`config.mk`:
```
export PLATFORM = ihp-sg13g2
export DESIGN_NAME = hc595_display_monitor
export DESIGN_NICKNAME = d
export VERILOG_FILES = /design/src/rtl/hc595_display_monitor_pkg.sv /design/src/rtl/hc595_display_monitor_seg7_pattern_decode.sv /design/src/rtl/hc595_display_monitor.sv
export SDC_FILE = /design/constraint.sdc
export NUM_CORES = 1
export LEC_CHECK = 0
export ABC_AREA = 1
export BUFFER_PORTS_ARGS = -buffer_cell sg13g2_buf_2
export CORE_MARGIN = 24
export CORE_UTILIZATION = 50
export CTS_CLUSTER_SIZE = 4
export DETAILED_ROUTE_END_ITERATION = 7
export MAX_ROUTING_LAYER = Metal4
export PLACE_DENSITY = 0.83
export SYNTH_ARGS = -nofsm -noshare
export SYNTH_HDL_FRONTEND = slang
export SYNTH_SLANG_ARGS = --single-unit
```
`constraint.sdc`:
```
create_clock -name clk -period 1.52 [get_ports clk]
set_clock_uncertainty 0.15 [all_clocks]
set_input_delay 0.38 -clock clk [delete_from_list [all_inputs] [get_ports clk]]
set_output_delay 0.38 -clock clk [all_outputs]
set_load 0.01 [all_outputs]
```
`src/rtl/hc595_display_monitor_pkg.sv`:
```
// Shared constants and types for the 74HC595 display-link monitor.
// Holds the display-code values, the digit count and the shift FSM states.
package hc595_display_monitor_pkg;

  localparam int SEG_W      = 5;
  localparam int NUM_DIGITS = 8;
  localparam int DIG_IDX_W  = $clog2(NUM_DIGITS);

  localparam logic [SEG_W-1:0] SEG_CODE_BLANK = 5'd16;
  localparam logic [SEG_W-1:0] SEG_CODE_MINUS = 5'd17;
  localparam logic [SEG_W-1:0] SEG_CODE_UNK   = 5'd31;

  typedef enum logic [1:0] {
    S_IDLE  = 2'd0,
    S_SHIFT = 2'd1,
    S_FULL  = 2'd2
  } shift_state_t;

endpackage

```
`src/rtl/hc595_display_monitor_seg7_pattern_decode.sv`:
```
// Maps a lit-segment pattern {g,f,e,d,c,b,a} (1 = lit) back to a display code.
// Hex font with lower-case b/d; blank, minus and unknown get reserved codes.
module hc595_display_monitor_seg7_pattern_decode
  import hc595_display_monitor_pkg::*;
(
  input  logic [6:0]       pattern,
  output logic [SEG_W-1:0] code
);

  always_comb begin
    code = SEG_CODE_UNK;
    case (pattern)
      7'h3F: code = 5'd0;
      7'h06: code = 5'd1;
      7'h5B: code = 5'd2;
      7'h4F: code = 5'd3;
      7'h66: code = 5'd4;
      7'h6D: code = 5'd5;
      7'h7D: code = 5'd6;
      7'h07: code = 5'd7;
      7'h7F: code = 5'd8;
      7'h6F: code = 5'd9;
      7'h77: code = 5'd10;
      7'h7C: code = 5'd11;
      7'h39: code = 5'd12;
      7'h5E: code = 5'd13;
      7'h79: code = 5'd14;
      7'h71: code = 5'd15;
      7'h00: code = SEG_CODE_BLANK;
      7'h40: code = SEG_CODE_MINUS;
      default: code = SEG_CODE_UNK;
    endcase
  end

endmodule

```
`src/rtl/hc595_display_monitor.sv`:
```
// Snoops the 74HC595 display link, rebuilds each latched frame and keeps a
// per-digit decoded code/dot buffer that falls back to blank when not refreshed.
module hc595_display_monitor
  import hc595_display_monitor_pkg::*;
#(
  parameter int FRAME_BITS   = 16,
  parameter bit SEG_ACT_LOW  = 1'b1,
  parameter bit DIG_ACT_LOW  = 1'b1,
  parameter int STALE_CYCLES = 60000
) (
  input  logic                          clk,
  input  logic                          rst_n,
  input  logic                          sclk_in,
  input  logic                          sdio_in,
  input  logic                          rclk_in,
  output logic [NUM_DIGITS*SEG_W-1:0]   digit_code,
  output logic [NUM_DIGITS-1:0]         digit_dot,
  output logic [NUM_DIGITS-1:0]         digit_alive,
  output logic                          frame_upd,
  output logic                          frame_err
);

  localparam int CNT_W = $clog2(FRAME_BITS + 2);
  localparam int ST_W  = $clog2(STALE_CYCLES + 1);
  localparam logic [CNT_W-1:0] CNT_FULL  = CNT_W'(FRAME_BITS);
  localparam logic [CNT_W-1:0] CNT_SAT   = CNT_W'(FRAME_BITS + 1);
  localparam logic [ST_W-1:0]  STALE_MAX = ST_W'(STALE_CYCLES);
  localparam logic [ST_W-1:0]  STALE_PRE = ST_W'(STALE_CYCLES - 1);

  logic [2:0]            sclk_sync;
  logic [2:0]            rclk_sync;
  logic [1:0]            sdio_sync;
  logic                  sclk_rise;
  logic                  rclk_rise;

  shift_state_t          state;
  logic [FRAME_BITS-1:0] shreg;
  logic [FRAME_BITS-1:0] shreg_nx;
  logic [CNT_W-1:0]      bit_cnt;
  logic [CNT_W-1:0]      cnt_nx;

  logic                  lat_vld;
  logic                  lat_ok;
  logic [FRAME_BITS-1:0] lat_frame;

  logic [NUM_DIGITS-1:0] dig_sel;
  logic [7:0]            seg_bits;
  logic                  sel_multi;
  logic                  wr_en;
  logic [DIG_IDX_W-1:0]  wr_idx;
  logic [SEG_W-1:0]      dec_code;

  logic [NUM_DIGITS-1:0][SEG_W-1:0] code_q;
  logic [ST_W-1:0]                  stale_cnt [NUM_DIGITS];

  // Two flops resolve metastability; the third gives the previous level for edges.
  always_ff @(posedge clk or negedge rst_n) begin
    if (!rst_n) begin
      sclk_sync <= '0;
      rclk_sync <= '0;
      sdio_sync <= '0;
    end else begin
      sclk_sync <= {sclk_sync[1:0], sclk_in};
      rclk_sync <= {rclk_sync[1:0], rclk_in};
      sdio_sync <= {sdio_sync[0], sdio_in};
    end
  end

  assign sclk_rise = sclk_sync[1] & ~sclk_sync[2];
  assign rclk_rise = rclk_sync[1] & ~rclk_sync[2];

  always_comb begin
    shreg_nx = shreg;
    cnt_nx   = bit_cnt;
    if (sclk_rise) begin
      shreg_nx = {shreg[FRAME_BITS-2:0], sdio_sync[1]};
      if (bit_cnt != CNT_SAT) cnt_nx = bit_cnt + 1'b1;
    end
  end

  // A latch in the same cycle as a shift sees the post-shift register and count.
  always_ff @(posedge clk or negedge rst_n) begin
    if (!rst_n) begin
      state   <= S_IDLE;
      shreg   <= '0;
      bit_cnt <= '0;
    end else begin
      shreg <= shreg_nx;
      if (rclk_rise) begin
        state   <= S_IDLE;
        bit_cnt <= '0;
      end else begin
        bit_cnt <= cnt_nx;
        case (state)
          S_IDLE:  if (sclk_rise) state <= (cnt_nx >= CNT_FULL) ? S_FULL : S_SHIFT;
          S_SHIFT: if (cnt_nx >= CNT_FULL) state <= S_FULL;
          S_FULL:  state <= S_FULL;
          default: state <= S_IDLE;
        endcase
      end
    end
  end

  always_ff @(posedge clk or negedge rst_n) begin
    if (!rst_n) begin
      lat_vld   <= 1'b0;
      lat_ok    <= 1'b0;
      lat_frame <= '0;
    end else begin
      lat_vld <= rclk_rise;
      if (rclk_rise) begin
        lat_ok    <= (cnt_nx == CNT_FULL);
        lat_frame <= shreg_nx;
      end
    end
  end

  always_comb begin
    dig_sel   = DIG_ACT_LOW ? ~lat_frame[FRAME_BITS-1 -: NUM_DIGITS]
                            :  lat_frame[FRAME_BITS-1 -: NUM_DIGITS];
    seg_bits  = SEG_ACT_LOW ? ~lat_frame[7:0] : lat_frame[7:0];
    sel_multi = |(dig_sel & (dig_sel - 1'b1));
    wr_idx    = '0;
    for (int k = 0; k < NUM_DIGITS; k++) begin
      if (dig_sel[k]) wr_idx = DIG_IDX_W'(k);
    end
    wr_en = lat_vld & lat_ok & (dig_sel != '0) & ~sel_multi;
  end

  hc595_display_monitor_seg7_pattern_decode u_decode (
    .pattern (seg_bits[6:0]),
    .code    (dec_code)
  );

  // A digit with no write for STALE_CYCLES cycles is blanked until refreshed.
  always_ff @(posedge clk or negedge rst_n) begin
    if (!rst_n) begin
      frame_upd   <= 1'b0;
      frame_err   <= 1'b0;
      code_q      <= {NUM_DIGITS{SEG_CODE_BLANK}};
      digit_dot   <= '0;
      digit_alive <= '0;
      for (int k = 0; k < NUM_DIGITS; k++) stale_cnt[k] <= '0;
    end else begin
      frame_upd <= wr_en;
      frame_err <= lat_vld & (~lat_ok | sel_multi);
      for (int k = 0; k < NUM_DIGITS; k++) begin
        if (wr_en && (wr_idx == DIG_IDX_W'(k))) begin
          code_q[k]      <= dec_code;
          digit_dot[k]   <= seg_bits[7];
          digit_alive[k] <= 1'b1;
          stale_cnt[k]   <= '0;
        end else if (stale_cnt[k] != STALE_MAX) begin
          stale_cnt[k] <= stale_cnt[k] + 1'b1;
          if (stale_cnt[k] == STALE_PRE) begin
            digit_alive[k] <= 1'b0;
            code_q[k]      <= SEG_CODE_BLANK;
            digit_dot[k]   <= 1'b0;
          end
        end
      end
    end
  end

  assign digit_code = code_q;

endmodule
```
==> results.cfg, run 1 <==
[hold_path]
worstHoldPathType = flop to flop

[power_and_ir_drop]
p_int_mw = 17.2
ir_drop_mv = 18.8
power.share.clock = 0.489
swShare = 0.209
p_total_mw = 21.8
powerDensity_nw_per_um2 = 787
power_leakage_nw = 969
p_switching_mw = 4.55
power.share.sequential = 0.412
combinationalPowerShare = 0.099

[placed_design]
port-buffer-count = 62
gp_congestion = 0.579
post-dp-hpwl_um = 24300
placedCellCount = 1356
place_ws_ns = -0.163

[die]
coreArea_um2 = 37800
die-area_um2 = 59800
die_x_um = 244
tap_cells = 0
start_util = 0.510
die_y_um = 244
pin_count = 63
core.rowCount = 51

[final_layout]
drive_gt1_frac = 0.323
area_growth_pct = 43.5
nets = 1625
post-route-util = 0.732
num_antenna_cells = 0
final_cells = 1625

[sta]
min_period_over_period = 1.28
worstMarginPinSlew_ns = 0.481
hold_violations = 0
drv_fanout = 1
grt_setup_unrepaired = yes
finalWorstSetupSlack_ns = -0.424
fmax_ghz = 0.514
slew_viol_final = 0
period_minus_slack_ns = 1.94
finalSetupViolations = 184
relSlewSlack = 0.808

[clock_tree]
cts_buffer_depth = 3
cts_root_buf = buf_8
cts_tree = built
cts_sinks = 233
clock_latency_ns = 0.42
clkTransAtPathRegs_ns = 0.02
htreeDepth = 4
cts_inserted_buffers = 76

[outcome]
violations = max-fanout violations, negative setup slack
status = finished, violations left

[synth]
synth_top_area_cell = dfrbpq_1
synth_area_leaders = dfrbpq_1 (59%), nor2_1 (6.2%), nor3_1 (5.7%)
ys.flop_type = dfrbpq_1
yosysUniqueCellTypes = 34
syn_avg_cell_area_um2 = 16.6
yosysWarnings = 1
synth_nets = 1167
synth_seq_cells = 233
synthesis.area_um2 = 19300
yosysSeqAreaShare = 0.592
netlist.area_leader.share = 0.592
synthCells = 1162

[drt]
wirelength_um = 66500
ant_nets = 0
drt-initial-drc-count = 1829
dr_wl_metal3_um = 23400
wl_metal4_um = 14300
wl_per_cell_um = 40.9
routed.top_layer = Metal4
dr.pass1.iters = 8
drcViolationCount = 0
metal2_length_um = 28900
viasPerCell = 7.69
num_vias = 12500

[setup_path]
required_ns = 1.62
cp-start-kind = flop
crit_type = flop to flop
critPathArrivalTime_ns = 2.04
crit_fanout = 8
cp-end-kind = flop

[global_routing]
grt_pass1_wl_um = 76700
overflow = 0
grt.total_usage = 0.154
grt_pass1_vias = 10400
antenna_found_initial = 0
grt_start_max_net_pins = 17

[flow_run]
cap_violations = 0
final timing paths:
kind	startpoint	to	slack, ns	cells after the start
max	lat_frame[12]	digit_code[19]	-0.42	13
min	rclk_sync[0]	rclk_sync[1]	0.04	0
max reg2reg	lat_frame[12]	digit_code[19]	-0.42	13
min reg2reg	rclk_sync[0]	rclk_sync[1]	0.04	0
max in group asynchronous	rst_n	stale_cnt[105]	0.51	3
min in group asynchronous	rst_n	stale_cnt[125]	0.27	2
final cells by class:
cell class / instances / area [µm²]
sequential: 233 / 11500
fill: 1220 / 10200
multi-input combinational: 731 / 7330
timing repair buffer: 408 / 4120
clock buffer: 81 / 3650
inverter: 170 / 1100
clock inverter: 2 / 12.7
cell usage after synthesis (3+ instances only):
library cell / number
inv_2: 7
buf_8: 3
and3_1: 3
and2_1: 6
dfrbpq_1: 233
nor3_1: 122
nor2b_1: 17
a21oi_1: 15
nor2_1: 165
a221oi_1: 5
o21ai_1: 63
xnor2_1: 4
nand2_1: 143
buf_2: 10
nor2_2: 9
nor2b_2: 7
nand3_1: 59
buf_1: 13
mux2_1: 16
a21o_1: 8
nor4_1: 17
nand4_1: 21
nand3b_1: 3
inv_1: 160
nor4_2: 5
nor3_2: 12
inv_4: 3
nand2_2: 19
nand2b_1: 6
cell families after synthesis:
kind of cell           Yosys count  share of synthesized area
buffers and inverters          198                     0.0642
AO/OA/AOI/OAI                   94                     0.0478
AND/OR/NAND/NOR                617                      0.278
flip-flops                     233                      0.592
XOR/XNOR                         4                    0.00301
multiplexers                    16                     0.0150
through the flow:
step | hold WS [ns] | instance area [µm²] | TNS [ns]
4_1_cts | 0.0398 | 25900 | -0.240
2_1_floorplan | 0.0336 | 19300 | 0
6_report | 0.0381 | 27700 | -39.31
3_3_place_gp | 0.0339 | 21000 | -0.811
5_1_grt | 0.0299 | 27700 | -55.00
3_5_place_dp | 0.0342 | 21000 | -11.35
power groups by stage:
stage                     Clock [mW]  Sequential, mW  Combinational, mW
after floorplan                    0            8.83              0.599
after global placement             0            8.87               1.18
after detailed placement           0            8.89               1.21
after CTS                       10.3            8.90               1.57
after global routing            10.9            8.98               2.19
final                           10.7            8.98               2.16
routing by layer:
metal / vias to the layer above / GRT usage
Metal1: 4917 / -
Metal4: 0 / 0.0277
Metal5: - / -
Metal3: 1705 / 0.138
Metal2: 5873 / 0.300
worst max-delay path, stage by stage (launching register included):
cell      delay, ns
dfrbpq_1       0.23
inv_2          0.07
nand2_2        0.06
nand3_1        0.11
a21oi_2        0.10
nand3_1        0.13
buf_2          0.12
nor3_2         0.10
buf_2          0.14
buf_1          0.09
nand2_2        0.13
buf_8          0.14
nand3_1        0.07
o21ai_1        0.12
cells in the final DEF, fill, tap and decap left out, types with 2 or more instances in the layout:
master           n
nor3_1          74
a221oi_1         5
a21o_1           8
nand2_1         88
dfrbpq_2        32
o21ai_1         63
a21oi_1         10
buf_4           15
nand3_1         59
dfrbpq_1       201
inv_2           27
nor3_2          60
nor2b_1          9
nand4_1         21
dlygate4sd3_1    3
xnor2_1          4
and2_1           5
nor2_1         143
nand2b_1         5
nor2_2          31
inv_8            3
buf_16          85
nor4_2           5
inv_1          130
nand2_2         74
a21oi_2          7
nand3b_1         3
buf_1          229
mux2_1          16
nor4_1          17
inv_4           11
buf_8           39
and3_1           3
nor2b_2         15
and4_1           2
buf_2          118
timing repair:
item                                    in CTS  in global routing
setup buffers                               81                122
hold endpoints to repair                     3                  0
hold buffers                                 3                  0
endpoints found under the setup margin     175                184
gates resized for setup                    119                203
pin swaps                                   37                 81
flip-flops by register name, indices dropped and copies added (netlist names), 2 cells and up:
name,count
digit_dot,8
sclk_sync,3
lat_frame,16
stale_cnt,128
shreg,16
sdio_sync,2
digit_alive,8
rclk_sync,3
digit_code,40
bit_cnt,5
Note: power is estimated with default switching activity, not from simulation.
==> run 2, diff against run 1 <==
--- a/config.mk
+++ b/config.mk
@@ -6,13 +6,14 @@
 export NUM_CORES = 1
 export LEC_CHECK = 0
 export ABC_AREA = 1
-export BUFFER_PORTS_ARGS = -buffer_cell sg13g2_buf_2
+export BUFFER_PORTS_ARGS = -buffer_cell sg13g2_buf_4
 export CORE_MARGIN = 24
 export CORE_UTILIZATION = 50
 export CTS_CLUSTER_SIZE = 4
 export DETAILED_ROUTE_END_ITERATION = 7
 export MAX_ROUTING_LAYER = Metal4
 export PLACE_DENSITY = 0.83
+export SKIP_CTS_REPAIR_TIMING = 1
 export SYNTH_ARGS = -nofsm -noshare
 export SYNTH_HDL_FRONTEND = slang
 export SYNTH_SLANG_ARGS = --single-unit
==> results.cfg, run 2 (synthesized netlist as in run 1, its figures left out) <==
[hold_path]
worstHoldPathType = flop to flop
min_path_cells = 0

[final_layout]
seqCellArea_um2 = 11500
drive_gt1_frac = 0.336
final_cells = 1523
num_antenna_cells = 0
fillers = 1228
area_growth_pct = 42.8
largest_reg_flops = 128
final_common_cell = dfrbpq_1
nets = 1523
multiInputGateArea_um2 = 7640
regMostFlops = stale_cnt
final_cell_mix = dfrbpq_1 (210), buf_1 (153), inv_1 (148)

[clock_tree]
cts_inserted_buffers = 76
cts_buffer_depth = 3
htreeDepth = 4
clock_latency_ns = 0.40
cts_tree = built
cts_root_buf = buf_8
clkTransAtPathRegs_ns = 0.02
cts_sinks = 233

[setup_path]
r2r_cells = 12
cp-start-kind = flop
critPathBufInv = 5
critPathArrivalTime_ns = 2.00
r2r_start = lat_frame[2]
crit_fanout = 4
cp-end-kind = flop
startpoint = lat_frame[2]
slowest_delay_ns = 0.23
required_ns = 1.62
cp.depth = 12
cp_top_family = simple AND/OR/NAND/NOR gates
endpoint = digit_code[21]
crit_type = flop to flop
slowest_stage = a21oi_1
worst-r2r-setup-slack_ns = -0.38
reg2reg_to = digit_code[21]
critical_path.most_common_cell = inv_1
crit_chain = nor2_1, inv_1, buf_1, nor2_1, inv_1, a21oi_1, inv_1, nand4_1, nand2b_1, buf_2, nand2_1, o21ai_1

[global_routing]
grt.total_usage = 0.116
antenna_found_initial = 0
grt_pass1_wl_um = 59500
overflow = 0
grt_start_max_net_pins = 17
grt_pass1_vias = 8959

[placed_design]
gp_congestion = 0.576
port-buffer-count = 62
post-dp-hpwl_um = 23900
placedCellCount = 1352

[drt]
drcViolationCount = 0
wirelength_um = 55100
drt-initial-drc-count = 1275
viasPerCell = 7.35
ant_nets = 0
wl_per_cell_um = 36.2
num_vias = 11200
dr.pass1.iters = 5

[die]
die_y_um = 244
start_util = 0.510
die-area_um2 = 59800
coreArea_um2 = 37800
die_x_um = 244
tap_cells = 0
pin_count = 63
core.rowCount = 51

[power_and_ir_drop]
ir_drop_mv = 28.5
powerDensity_nw_per_um2 = 762
power_leakage_nw = 980

[sta]
slew_viol_final = 0
min_period_over_period = 1.25
period_minus_slack_ns = 1.90
worstMarginPinSlew_ns = 0.339
setup_tns_ns = -31.87
fmax_ghz = 0.525
hold_slack_ns = 0.0395
relSlewSlack = 0.865
finalSetupViolations = 183
finalWorstSetupSlack_ns = -0.383
hold_violations = 0
grt_setup_unrepaired = yes
drv_fanout = 1

[flow_run]
cap_violations = 0

[outcome]
status = finished, violations left
violations = max-fanout violations, negative setup slack
==> run 2: cell types whose count changed in the layout (fill, tap and decap cells not counted), moves of 9 or more <==
| cell | before | now |
|---|---|---|
| buf_1 | 229 | 153 |
| buf_2 | 118 | 34 |
| buf_4 | 15 | 70 |
| dfrbpq_1 | 201 | 210 |
| dfrbpq_2 | 32 | 23 |
| inv_1 | 130 | 148 |
| inv_2 | 27 | 11 |
| nor3_1 | 74 | 30 |
| nor3_2 | 60 | 104 |
==> run 2: report_power, final <==
group,total (mW),internal [mW],switching [mW]
clock,10.5,7.67,2.84
sequential,8.91,8.70,0.210
combinational,1.58,0.560,1.02
total,21.0,16.9,4.07
==> run 2: stage by stage <==
stage	util	setup slack (ns)	area [µm²]	total power, mW
2_1_floorplan	-	0.0486	19300	9.43
4_1_cts	0.661	-0.176	25000	20.4
3_5_place_dp	0.565	-0.0754	21400	10.1
6_report	0.728	-0.383	27600	21.0
5_1_grt	0.728	-0.478	27600	21.4
3_3_place_gp	0.565	0.00972	21400	10.1
==> run 2: layout make-up <==
cell class	count	area share
Sequential cell	233	0.416
Multi-Input combinational cell	731	0.277
Timing Repair Buffer	306	0.136
Clock buffer	81	0.133
Inverter	170	0.0379
Clock inverter	2	0.000461
==> run 2: how the worst min path moves through the flow <==
stage	start	endpoint	slack (ns)
3_3_place_gp	sdio_sync[0]	sdio_sync[1]	0.03
3_5_place_dp	sclk_sync[0]	sclk_sync[1]	0.03
6_report	sdio_sync[0]	sdio_sync[1]	0.04
5_1_grt	sdio_sync[0]	sdio_sync[1]	0.04
4_1_cts	rclk_in	rclk_sync[0]	-0.09
2_1_floorplan	rclk_sync[0]	rclk_sync[1]	0.03
==> run 2: per-layer routing <==
layer / wire length (µm) / vias up / share of wire / GRT usage
Metal5: 0 / - / 0 / -
Metal4: 7580 / 0 / 0.14 / 0.00440
Metal3: 19200 / 1050 / 0.35 / 0.111
Metal2: 28400 / 5422 / 0.52 / 0.233
Metal1: - / 4716 / - / -
==> run 2: worst reg2reg max path: cells and delay by family, from the launching register on <==
| kind | cells | stage delay, ns |
|---|---|---|
| simple gates | 5 | 0.58 |
| flops | 1 | 0.19 |
| compound gates | 2 | 0.31 |
| buf+inv | 5 | 0.54 |
